## config.mk

```make
export PLATFORM = ihp-sg13g2
export DESIGN_NAME = dmem_port_arbiter
export DESIGN_NICKNAME = d
export VERILOG_FILES = /design/src/rtl/dmem_port_arbiter.sv
export SDC_FILE = /design/constraint.sdc
export NUM_CORES = 1
export LEC_CHECK = 0
export ABC_AREA = 1
export BUFFER_PORTS_ARGS = -buffer_cell sg13g2_buf_4
export CAP_MARGIN = 20
export CELL_PAD_IN_SITES_DETAIL_PLACEMENT = 1
export CELL_PAD_IN_SITES_GLOBAL_PLACEMENT = 2
export CORE_ASPECT_RATIO = 0.8
export CORE_MARGIN = 22
export CORE_UTILIZATION = 30
export CTS_CLUSTER_DIAMETER = 200
export DETAILED_ROUTE_END_ITERATION = 7
export GPL_TIMING_DRIVEN = 0
export PLACE_DENSITY = 0.92
export SLEW_MARGIN = 30
export SYNTH_ARGS = -nofsm -noshare
export SYNTH_HDL_FRONTEND = slang
export SYNTH_SLANG_ARGS = --single-unit
```

## constraint.sdc

```tcl
create_clock -name clock -period 3.3 [get_ports clock]
set_clock_uncertainty 0.15 [all_clocks]
set_input_delay 0.33 -clock clock [delete_from_list [all_inputs] [get_ports clock]]
set_output_delay 0.33 -clock clock [all_outputs]
set_load 0.05 [all_outputs]
```

## src/rtl/dmem_port_arbiter.sv

```systemverilog
// ---------------------------------------------------------------------------
// dmem_port_arbiter
//
// Shares the single-port synchronous data memory between the CPU load/store
// path (cpu_*) and the debug / program-loader path (dbg_*). A winning
// request is latched in IDLE, presented to the memory for exactly one cycle
// (ACCESS), read data is captured one cycle later (CAPTURE), and the owner
// receives a one-cycle acknowledge (DONE).
//
// Build option:
//   DMEM_ARB_ROUND_ROBIN_EN  defined   : simultaneous requests are granted to
//                                        the port that did not win last time.
//                            undefined : fixed priority, cpu wins every tie.
//
// Handshake: a requester raises <p>_req with stable <p>_we/<p>_addr/
//   <p>_wdata and holds <p>_req until the single-cycle <p>_ack pulse. The
//   request fields are latched on the grant edge, so they may change after
//   it. A req still high on the edge after ack is taken as a new request.
//
// Ports:
//   clock, reset              system clock, asynchronous active-high reset
//   cpu_req/we/addr/wdata     CPU request
//   cpu_rdata, cpu_ack        CPU read data (registered), completion pulse
//   cpu_stall                 cpu_req & ~cpu_ack (fetch-stage stall)
//   dbg_req/we/addr/wdata     debug request
//   dbg_rdata, dbg_ack        debug read data (registered), completion pulse
//   mem_we/addr/wdata         memory request (address/data from latches)
//   mem_rdata                 memory read data, valid cycle after address
//   busy                      high whenever the FSM is not in IDLE
//   fsm_state                 current FSM state (observation only)
//   last_owner                owner of the most recent grant (0=cpu, 1=dbg)
// ---------------------------------------------------------------------------
module dmem_port_arbiter #(
  parameter int ADDR_WIDTH = 14,
  parameter int DATA_WIDTH = 32
) (
  input  logic                  clock,
  input  logic                  reset,
  input  logic                  cpu_req,
  input  logic                  cpu_we,
  input  logic [ADDR_WIDTH-1:0] cpu_addr,
  input  logic [DATA_WIDTH-1:0] cpu_wdata,
  output logic [DATA_WIDTH-1:0] cpu_rdata,
  output logic                  cpu_ack,
  output logic                  cpu_stall,
  input  logic                  dbg_req,
  input  logic                  dbg_we,
  input  logic [ADDR_WIDTH-1:0] dbg_addr,
  input  logic [DATA_WIDTH-1:0] dbg_wdata,
  output logic [DATA_WIDTH-1:0] dbg_rdata,
  output logic                  dbg_ack,
  output logic                  mem_we,
  output logic [ADDR_WIDTH-1:0] mem_addr,
  output logic [DATA_WIDTH-1:0] mem_wdata,
  input  logic [DATA_WIDTH-1:0] mem_rdata,
  output logic                  busy,
  output logic [1:0]            fsm_state,
  output logic                  last_owner
);

  typedef enum logic [1:0] {
    S_IDLE    = 2'd0,
    S_ACCESS  = 2'd1,
    S_CAPTURE = 2'd2,
    S_DONE    = 2'd3
  } state_t;

  localparam logic OWN_CPU = 1'b0;
  localparam logic OWN_DBG = 1'b1;

  state_t                r_state;
  logic                  r_owner;
  logic                  r_last_owner;
  logic                  r_we_q;
  logic [ADDR_WIDTH-1:0] r_addr_q;
  logic [DATA_WIDTH-1:0] r_wdata_q;
  logic                  r_mem_we;
  logic                  r_cpu_ack;
  logic                  r_dbg_ack;
  logic [DATA_WIDTH-1:0] r_cpu_rdata;
  logic [DATA_WIDTH-1:0] r_dbg_rdata;

  logic                  w_any_req;
  logic                  w_grant;
  logic                  w_win_we;
  logic [ADDR_WIDTH-1:0] w_win_addr;
  logic [DATA_WIDTH-1:0] w_win_wdata;

  assign w_any_req = cpu_req | dbg_req;

  // Winner selection; only consulted while the FSM sits in IDLE.
  always_comb begin
    w_grant = OWN_CPU;
    if (cpu_req && dbg_req) begin
`ifdef DMEM_ARB_ROUND_ROBIN_EN
      // last_owner resets to dbg, so the first tie goes to cpu.
      w_grant = ~r_last_owner;
`else
      w_grant = OWN_CPU;
`endif
    end else if (dbg_req) begin
      w_grant = OWN_DBG;
    end
  end

  always_comb begin
    w_win_we    = cpu_we;
    w_win_addr  = cpu_addr;
    w_win_wdata = cpu_wdata;
    if (w_grant == OWN_DBG) begin
      w_win_we    = dbg_we;
      w_win_addr  = dbg_addr;
      w_win_wdata = dbg_wdata;
    end
  end

  // Single sequencer. mem_we and the acks are registered so that they are
  // glitch-free and drop immediately with the asynchronous reset.
  always_ff @(posedge clock or posedge reset) begin
    if (reset) begin
      r_state      <= S_IDLE;
      r_owner      <= OWN_CPU;
      r_last_owner <= OWN_DBG;
      r_we_q       <= 1'b0;
      r_addr_q     <= '0;
      r_wdata_q    <= '0;
      r_mem_we     <= 1'b0;
      r_cpu_ack    <= 1'b0;
      r_dbg_ack    <= 1'b0;
      r_cpu_rdata  <= '0;
      r_dbg_rdata  <= '0;
    end else begin
      case (r_state)
        S_IDLE: begin
          if (w_any_req) begin
            r_owner      <= w_grant;
            r_last_owner <= w_grant;
            r_we_q       <= w_win_we;
            r_addr_q     <= w_win_addr;
            r_wdata_q    <= w_win_wdata;
            r_mem_we     <= w_win_we;
            r_state      <= S_ACCESS;
          end
        end
        S_ACCESS: begin
          r_mem_we <= 1'b0;
          if (r_we_q) begin
            // Writes need no capture cycle: acknowledge directly.
            r_cpu_ack <= (r_owner == OWN_CPU);
            r_dbg_ack <= (r_owner == OWN_DBG);
            r_state   <= S_DONE;
          end else begin
            r_state <= S_CAPTURE;
          end
        end
        S_CAPTURE: begin
          // mem_rdata now reflects the address presented during ACCESS.
          if (r_owner == OWN_CPU) begin
            r_cpu_rdata <= mem_rdata;
          end else begin
            r_dbg_rdata <= mem_rdata;
          end
          r_cpu_ack <= (r_owner == OWN_CPU);
          r_dbg_ack <= (r_owner == OWN_DBG);
          r_state   <= S_DONE;
        end
        S_DONE: begin
          r_cpu_ack <= 1'b0;
          r_dbg_ack <= 1'b0;
          r_state   <= S_IDLE;
        end
        default: begin
          r_state <= S_IDLE;
        end
      endcase
    end
  end

  assign cpu_rdata  = r_cpu_rdata;
  assign dbg_rdata  = r_dbg_rdata;
  assign cpu_ack    = r_cpu_ack;
  assign dbg_ack    = r_dbg_ack;
  assign cpu_stall  = cpu_req & ~r_cpu_ack;
  assign mem_we     = r_mem_we;
  assign mem_addr   = r_addr_q;
  assign mem_wdata  = r_wdata_q;
  assign busy       = (r_state != S_IDLE);
  assign fsm_state  = r_state;
  assign last_owner = r_last_owner;

endmodule

```

==> After elaboration in Yosys (flattened, before gate mapping) <==
Cells that the tools add are included.
{ "word_totals": {"register_bits": 118, "output_inout_bits": 118, "wordCells": 44} }
{ "classes": {"n_eq_ne": 5, "mux": 14, "n_bitwise": 4, "n_reduce_logical": 10} }
{ "op_table": {"columns": ["op", "count"], "rows": [
  ["$mux W32", 1],
  ["$mux W14", 1],
  ["$reduce_and A2 Y1", 5],
  ["$pmux W2 S4", 1],
  ["$mux W1", 7],
  ["$pmux W1 S3", 2],
  ["$eq A2 B2 Y1 const B", 2],
  ["$ne A2 B2 Y1 const B", 2],
  ["$reduce_bool A2 Y1", 2],
  ["$reduce_bool A3 Y1", 1],
  ["$eq A2 B1 Y1 const B", 1],
  ["$logic_not A2 Y1", 1],
  ["$mux W2", 1],
  ["$not A1 Y1", 2],
  ["$pmux W1 S2", 1],
  ["$and A1 B1 Y1", 1],
  ["$logic_and A1 B1 Y1", 1],
  ["$or A1 B1 Y1", 1]
]} }

==> Longest topological paths before layout <==
Gate-level depths: netlist (run 1).
{ "logic_depth": {"depth_word": 5, "mapped_depth": 7, "ltp_nobuf": 6} }

==> Worst setup path after synthesis (run 1) <==
OpenSTA, ideal clock, no wires.
{ "synth_path": {"path_kind": "register to output", "start": "register r_state[0] (netlist: fsm_state[0])", "end": "output busy", "t_arrival_ns": 0.813, "path_slack_ns": 2.007, "path_stages_with_launch": 5, "n_path_buf": 2, "cell_sequence": "dfrbpq_1 -> nor2_2 -> buf_2 -> buf_4 -> inv_1"} }
{ "synth_between": {"elab_chain_cells": 1} }
{ "synth_rtl": {"columns": ["element", "line", "source"], "rows": [
  ["start: declaration", "71", "state_t r_state;"],
  ["start signal: assignment", "121", "r_state <= S_IDLE;"],
  ["start signal: assignment", "142", "r_state <= S_ACCESS;"],
  ["start signal: assignment", "151", "r_state <= S_DONE;"],
  ["$reduce_bool A2 Y1", "187", "assign busy = (r_state != S_IDLE);"],
  ["end: declaration", "56", "output logic busy,"]
]} }
No other way between the ends.

==> Worst setup path in the final report (run 1) <==
Same ends and word-level chain as after synthesis.

==> metrics, run 1 <==
status complete, but fails checks; failing checks fanout limit; RSZ-0062 raised after global routing no; Via Count 5,186; stages on the worst setup path 6; Max VDD drop 7060 uV; Yosys cell types 16; Critical Path Start fsm_state[0]; first-pass GRT wire length 46,800 microns; CTS Buffer Depth 3; Yosys reg bits 118; Die Wd 241 microns; WL per Instance 33.8 microns; Syn. warnings 1; Setup Viol. Count Final 0; Die Y 202 microns; Worst-Skew Late Latency 0.36 ns; Detailed Place HPWL 25,600 microns; Routed Antenna Nets 0; class of the most critical setup path reg -> out; CTS tree done; Crit Path Max Fanout 8; power density over the cells 541 nW/um^2; Floorplan Core Area 30,500 sq um; die area 48,700 sq um; initial core utilization 30.6%; Reg2Reg Depth 8; Port Buffers 247; delay-heaviest family, CP buffers and inverters; Period minus WS final 1.80 ns; cell mode on critical path buf_4; drt via density 5.52; CP cell instances nor2_2, buf_2, buf_4, buf_1, inv_1, buf_4; initial antenna violation count 0; area grow syn2layout 64.9%; area leader, netlist dfrbpq_1; Tapcells 0; critical path data arrival time 1.32 ns; Synth Instances 544; post-synthesis sequential area ratio 61.9%; DRT iter0 DRCs 178; share of layout cells above drive strength 1 34.3%; GRT Util Overall 8.57%; Rel. slew slack 89.7%; Routability Congestion 0.567; fmax 555 MHz; final hold vios 0; Worst-path clk slew 0.02 ns; Max-Cap Viols 0; Critical Path Source Type register; Nets 1,062; CTS resizes 0; number of diodes 0; Rows 41; Crit path required time 2.82 ns; crit end category primary output; Slew @ Worst Pin 0.259 ns; Critical R2R Capture mem_addr[3]; Hold WC Path Type in -> reg; TritonCTS Buffers 49; Leak Pwr 1000 nW; grt ovf 0; CP Buf/Inv Count 5; Final Core Density 50.5%; Mapped Area 9340 sq um; fin crit share 54.6%; clock net sink count 118; first-pass iteration count of the detailed router 4; top-area cell type share of the netlist area 61.9%; Root Buffer buf_8; Syn Nets 674; Pwr Total 8.33 mW; DRC viols 0; Area contributors post-synth dfrbpq_1 (62%), nand3_1 (13%), nand2_1 (9.7%); pin count of the biggest net entering global routing 17; CP max stage cell dfrbpq_1; R2R Path Start fsm_state[0]; CTS H-tree depth 5; vias in the first global route 5,784; I/O pin cnt 248; crit path capture busy; max-fanout violation count 1; fin. max-slew vios 0; drt total wl 31,800 microns; CP peak stage delay 0.25 ns; syn_area_per_cell 17.2 sq um; r2r setup slk 1.64 ns
## registers in the layout, summed over array words and instances (netlist names)
signal,flops
mem_wdata,32
last_owner,1
r_we_q,1
fsm_state,2
mem_addr,14
dbg_rdata,32
mem_we,1
cpu_rdata,32
dbg_ack,1
r_owner,1
cpu_ack,1
## worst register-to-register path, stage delays in order, from the launching register on
cell           delay (ns)
dfrbpq_1             0.25
nor2_2               0.08
buf_2                0.13
buf_4                0.13
buf_2                0.09
buf_1                0.17
nand3_1              0.13
nand3_1              0.07
dlygate4sd3_1        0.36
## how the worst min path moves through the flow
stage	startpoint	endpoint	slack, ns	depth (start not counted)
after floorplan	r_we_q	r_we_q	0.13	2
after CTS	dbg_wdata[21]	mem_wdata[21]	0.00003	3
final	mem_rdata[24]	cpu_rdata[24]	0.01	3
after detailed placement	cpu_rdata[24]	cpu_rdata[24]	0.13	2
after global routing	mem_rdata[17]	dbg_rdata[17]	0.0002	3
after global placement	cpu_rdata[16]	cpu_rdata[16]	0.13	2
## timing repair
action / 4_1_cts / 5_1_grt
hold buffers: 22 / 7
hold endpoints to repair: 26 / 6
setup buffers: 0 / 0
## synth_stat cells (all sizes together)
cell type / count
a21o: 1
a21oi: 2
a22oi: 1
buf: 40
dfrbpq: 118
inv: 41
nand2: 126
nand2b: 1
nand3: 139
nor2: 6
o21ai: 68
xor2: 1
## report_power, final
part / internal [mW] / total (mW) / switching [mW]
clock network: 1.44 / 2.03 / 0.582
registers: 2.90 / 3.16 / 0.257
logic: 1.13 / 3.14 / 2.01
total: 5.48 / 8.33 / 2.85
## per-layer routing
| metal | GRT usage, % | wire, microns |
|---|---|---|
| Metal3 | 13.6 | 14000 |
| Metal5 | 0 | 0 |
| Metal4 | 0 | 320 |
| Metal2 | 21.4 | 17500 |
## cells in the final DEF (no fill, tap or decap), drive strengths merged
cell         Yosys  routed
nand3          139     139
o21ai           68      68
buf             40     397
a21o             1       1
a22oi            1       1
xor2             1       1
inv             41      51
dfrbpq         118     118
a21oi            2       2
nand2          126     126
nor2             6       6
nand2b           1       1
dlygate4sd3      0      29
## cells by family (layout without fill, tap and decap cells)
| family | count (synthesis) | count (layout) | share of synthesized area (%) |
|---|---|---|---|
| XOR/XNOR | 1 | 1 | 0.155 |
| AND/OR/NAND/NOR | 272 | 272 | 23.9 |
| buffers and inverters | 81 | 477 | 7.01 |
| flip-flops | 118 | 118 | 61.9 |
| AO/OA/AOI/OAI | 72 | 72 | 7.05 |
## layout make-up
type / instances / area (sq um)
fill: 2033 / 15100
sequential: 118 / 5780
timing repair buffer: 337 / 4500
multi-input combinational: 345 / 2910
clock buffer: 49 / 1500
buffer: 40 / 432
inverter: 41 / 223
clock inverter: 10 / 54.4
## metrics by stage
step                      instance area [sq um]  TNS, ns  cells  setup slack, ns  hold slack (ns)
final                                     15400        0    940             1.50           0.0138
after global routing                      15400        0    940             1.37         0.000166
after CTS                                 15300        0    933             1.43        0.0000311
after detailed placement                  13400        0    852             1.53            0.134
after global placement                    12900   -43.48    791           -0.402            0.131
after floorplan                            9340        0    544            0.590            0.131
No activity file was read; power rests on OpenSTA's default activity.
==> inputs of run 2 (changes only) <==
- clock period: 3.3 -> 1.7 ns (I/O delays scaled with it)
==> metrics, run 2 (synthesized netlist as in run 1, its figures left out) <==
Crit path required time 1.81 ns; most common cell after layout, fill and taps aside buf_4; Die Wd 241 microns; I/O pin cnt 248; CTS tree done; Routed Antenna Nets 0; fin. max-slew vios 0; r2r setup slk 0.05 ns; RSZ-0062 raised after global routing no; CTS Buffer Depth 3; Leak Pwr 921 nW; max-fanout violation count 1; failing checks fanout limit; Max VDD drop 23,300 uV; Post-CTS Setup Inserts 0; share of layout cells above drive strength 1 31.8%; Worst-path clk slew 0.03 ns; non-filler cells, final 1,043; DRT iter0 DRCs 359; Reg2Reg Depth 8; DRC viols 0; Setup Viol. Count Final 0; CP cell instances nor2_2, buf_2, buf_4, buf_2, buf_2, nand3_1, nand3_1, dlygate4sd3_1; grt ovf 0; CP Buf/Inv Count 5; Routability Congestion 0.574; Nets 1,165; clock net sink count 118; class of the most critical setup path reg -> reg; die area 48,700 sq um; CTS H-tree depth 5; pin count of the biggest net entering global routing 17; drt via density 5.64; DP Cell Count 849; delay-heaviest family, CP buffers and inverters; Tapcells 0; CP peak stage delay 0.38 ns; Hold WC Path Type in -> reg; Pwr Total 16.9 mW; crit end category register; fmax 608 MHz; drt total wl 37,200 microns; Via Count 5,881; Max-Cap Viols 0; CP max stage cell dlygate4sd3_1; fin crit share 96.8%; WL per Instance 35.7 microns; leading cell types in the layout, fill and taps excluded buf_4 (265), nand3_1 (139), dlygate4sd3_1 (135); Rel. slew slack 88.1%; initial core utilization 30.6%; Port Buffers 247; Final Core Density 56.2%; power density over the cells 984 nW/um^2; GRT Util Overall 10.1%; TritonCTS Buffers 49; Crit Path Max Fanout 8; final hold vios 0; WHS 0.0245 ns; TNS Setup 0 ns; Slew @ Worst Pin 0.297 ns; first-pass GRT wire length 54,800 microns; number of diodes 0; Floorplan Core Area 30,500 sq um; Worst Hold Path Cells 4; Root Buffer buf_8; status complete, but fails checks; Rows 41; first-pass iteration count of the detailed router 4; Detailed Place HPWL 25,700 microns; Die Y 202 microns; Period minus WS final 1.65 ns; Critical Path Source Type register; critical path data arrival time 1.76 ns; Worst-Skew Late Latency 0.36 ns; initial antenna violation count 0; stages on the worst setup path 8; vias in the first global route 6,607; cell mode on critical path buf_2; area grow syn2layout 83.4%
## run 2: final timing paths
kind	end	from
max in group asynchronous	cpu_rdata[31]	reset
hold reg to reg	cpu_rdata[7]	cpu_rdata[7]
min in group asynchronous	cpu_rdata[2]	reset
setup reg to reg	mem_wdata[22]	fsm_state[0]
hold / removal	r_owner	cpu_req
setup / recovery	mem_wdata[22]	fsm_state[0]
## run 2: area by class of cell
class	instances	area, sq um
plain buffers	40	432
clock buffers	49	1500
clock inverters	10	54.4
fillers	1943	13400
inverters	41	225
multi-input cells	345	2910
flip-flops and latches	118	5780
repair buffers	440	6230
## run 2: metal layers
metal	global-route usage [%]	wire (microns)
Metal3	14.4	14400
Metal2	26.8	21400
Metal5	0	0
Metal4	0.698	1470
## run 2: where the power goes
group / internal, mW / switching (mW) / total (mW)
clock: 2.80 / 1.17 / 3.97
sequential: 5.64 / 0.537 / 6.17
combinational: 2.63 / 4.08 / 6.71
total: 11.1 / 5.79 / 16.9
## run 2: worst reg2reg max path, stage delays in order, from the launching register on
cell and delay (ns):
dfrbpq_1 0.24, nor2_2 0.07, buf_2 0.14, buf_4 0.13
buf_2 0.09, buf_2 0.13, nand3_1 0.13, nand3_1 0.09
dlygate4sd3_1 0.38
## run 2: timing repair
action,4_1_cts,5_1_grt
endpoints found under the hold margin,115,0
endpoints found under the setup margin,1,38
pin swaps,0,0
hold buffers,135,0
resized for setup,1,8
## run 2: through the flow
step | worst slack (ns) | area [sq um]
2_1_floorplan | 0.138 | 9350
5_1_grt | 0.00744 | 17100
3_3_place_gp | -0.422 | 12900
4_1_cts | 0.0213 | 17100
6_report | 0.0545 | 17100
3_5_place_dp | 0.119 | 13400
==> inputs of run 3 (changes only) <==
- CTS_BUF_LIST: default -> sg13g2_buf_16
- CTS_CLUSTER_SIZE: default -> 6
==> metrics, run 3 (synthesized netlist as in run 1, its figures left out) <==
Hold WC Path Type in -> reg; Period minus WS final 1.62 ns; final hold vios 0; Crit Path Max Fanout 8; most common cell after layout, fill and taps aside buf_4; Post-CTS Setup Inserts 0; Nets 1,155; Final Core Density 58.0%; max-fanout violation count 1; TritonCTS Buffers 49; DRT iter0 DRCs 345; Cell Int Power 12.5 mW; initial core utilization 30.6%; I/O pin cnt 248; Worst-Skew Late Latency 0.28 ns; drt via density 5.73; drt total wl 37,600 microns; status complete, but fails checks; CP max stage cell dlygate4sd3_1; failing checks fanout limit; Clk pwr share 30.2%; Root Buffer buf_16; CTS H-tree depth 5; Sequential Power Share 33.4%; power density over the cells 1050 nW/um^2; die area 48,700 sq um; TNS Setup 0 ns; Routed Antenna Nets 0; class of the most critical setup path reg -> reg; CP cell instances nor2_2, buf_2, buf_1, buf_2, nand3_1, nand3_1, dlygate4sd3_1; Worst-path clk slew 0.02 ns; Detailed Place HPWL 25,700 microns; Max VDD drop 21,900 uV; Leak Pwr 904 nW; grt ovf 0; initial antenna violation count 0; vias in the first global route 6,541; crit end category register; Net Sw Frac 32.7%; WL per Instance 36.4 microns; DRC viols 0; Via Count 5,924; DP Cell Count 849; pin count of the biggest net entering global routing 17; clock net sink count 118; CP peak stage delay 0.38 ns; logic gate share of total power 36.4%; delay-heaviest family, CP buffers and inverters; Die Wd 241 microns; fin crit share 95.5%; Tapcells 0; Setup Viol. Count Final 0; Placed Area 13,400 sq um; Rows 41; fin. max-slew vios 0; Routability Congestion 0.574; Slew @ Worst Pin 0.267 ns; critical path data arrival time 1.63 ns; non-filler cells, final 1,033; fin area 17,700 sq um; GRT Util Overall 10.2%; first-pass iteration count of the detailed router 4; fmax 616 MHz; Die Y 202 microns; Port Buffers 247; Switch Pwr 6.06 mW; first-pass GRT wire length 55,200 microns; CP Buf/Inv Count 4; CTS Buffer Depth 3; area grow syn2layout 89.3%; number of diodes 0; Floorplan Core Area 30,500 sq um; share of layout cells above drive strength 1 32.1%; leading cell types in the layout, fill and taps excluded buf_4 (265), nand3_1 (139), nand2_1 (125), dlygate4sd3_1 (125), dfrbpq_1 (118); Rel. slew slack 89.4%; Max-Cap Viols 0; Crit path required time 1.71 ns; CTS tree done; RSZ-0062 raised after global routing no; Critical Path Source Type register
run 3: worst register-to-register path: stages (launching register included):
cell,delay [ns]
dfrbpq_1,0.24
nor2_2,0.08
buf_2,0.13
buf_1,0.13
buf_2,0.16
nand3_1,0.14
nand3_1,0.09
dlygate4sd3_1,0.38
run 3: layout make-up:
type / instances / area (sq um)
Fill cell: 1906 / 12800
Clock buffer: 49 / 2220
Timing Repair Buffer: 430 / 6060
Sequential cell: 118 / 5780
Buffer: 40 / 432
Inverter: 41 / 225
Multi-Input combinational cell: 345 / 2910
Clock inverter: 10 / 54.4
run 3: per-stage QoR:
step / power (mW) / hold WS [ns] / worst slack [ns]
2_1_floorplan: 9.52 / 0.131 / 0.138
3_3_place_gp: 12.0 / 0.131 / -0.422
3_5_place_dp: 12.3 / 0.134 / 0.119
4_1_cts: 18.4 / 0.0107 / 0.0204
5_1_grt: 19.3 / 0.0179 / 0.00165
6_report: 18.5 / 0.0346 / 0.0768
run 3: path summary, 6_finish.rpt:
check	start	to	slack, ns	cells after the start
max	fsm_state[0]	mem_wdata[31]	0.08	7
min reg2reg	cpu_rdata[7]	cpu_rdata[7]	0.14	2
max reg2reg	fsm_state[0]	mem_wdata[31]	0.08	7
max in group asynchronous	reset	dbg_rdata[10]	0.46	6
min in group asynchronous	reset	cpu_rdata[2]	0.33	4
min	cpu_req	last_owner	0.03	4
run 3: power by group through the flow:
stage | logic, mW | registers, mW | clock network (mW)
global placement | 5.86 | 6.13 | 0
global route | 7.19 | 6.29 | 5.77
floorplan | 1.40 | 8.12 | 0
detailed placement | 6.10 | 6.16 | 0
CTS | 6.69 | 6.16 | 5.60
finish | 6.76 | 6.19 | 5.60
run 3: layer usage:
layer	GRT usage [%]	routed length, microns	up-vias
Metal5	0	0	-
Metal4	0.769	1530	0
Metal3	14.4	14600	137
Metal2	27.1	21500	2904
Metal1	-	-	2883
run 3: repair_timing:
action / CTS / global route
hold endpoints to repair: 111 / 0
resized for setup: 0 / 9
hold buffers: 125 / 0
setup endpoints to repair: 0 / 32
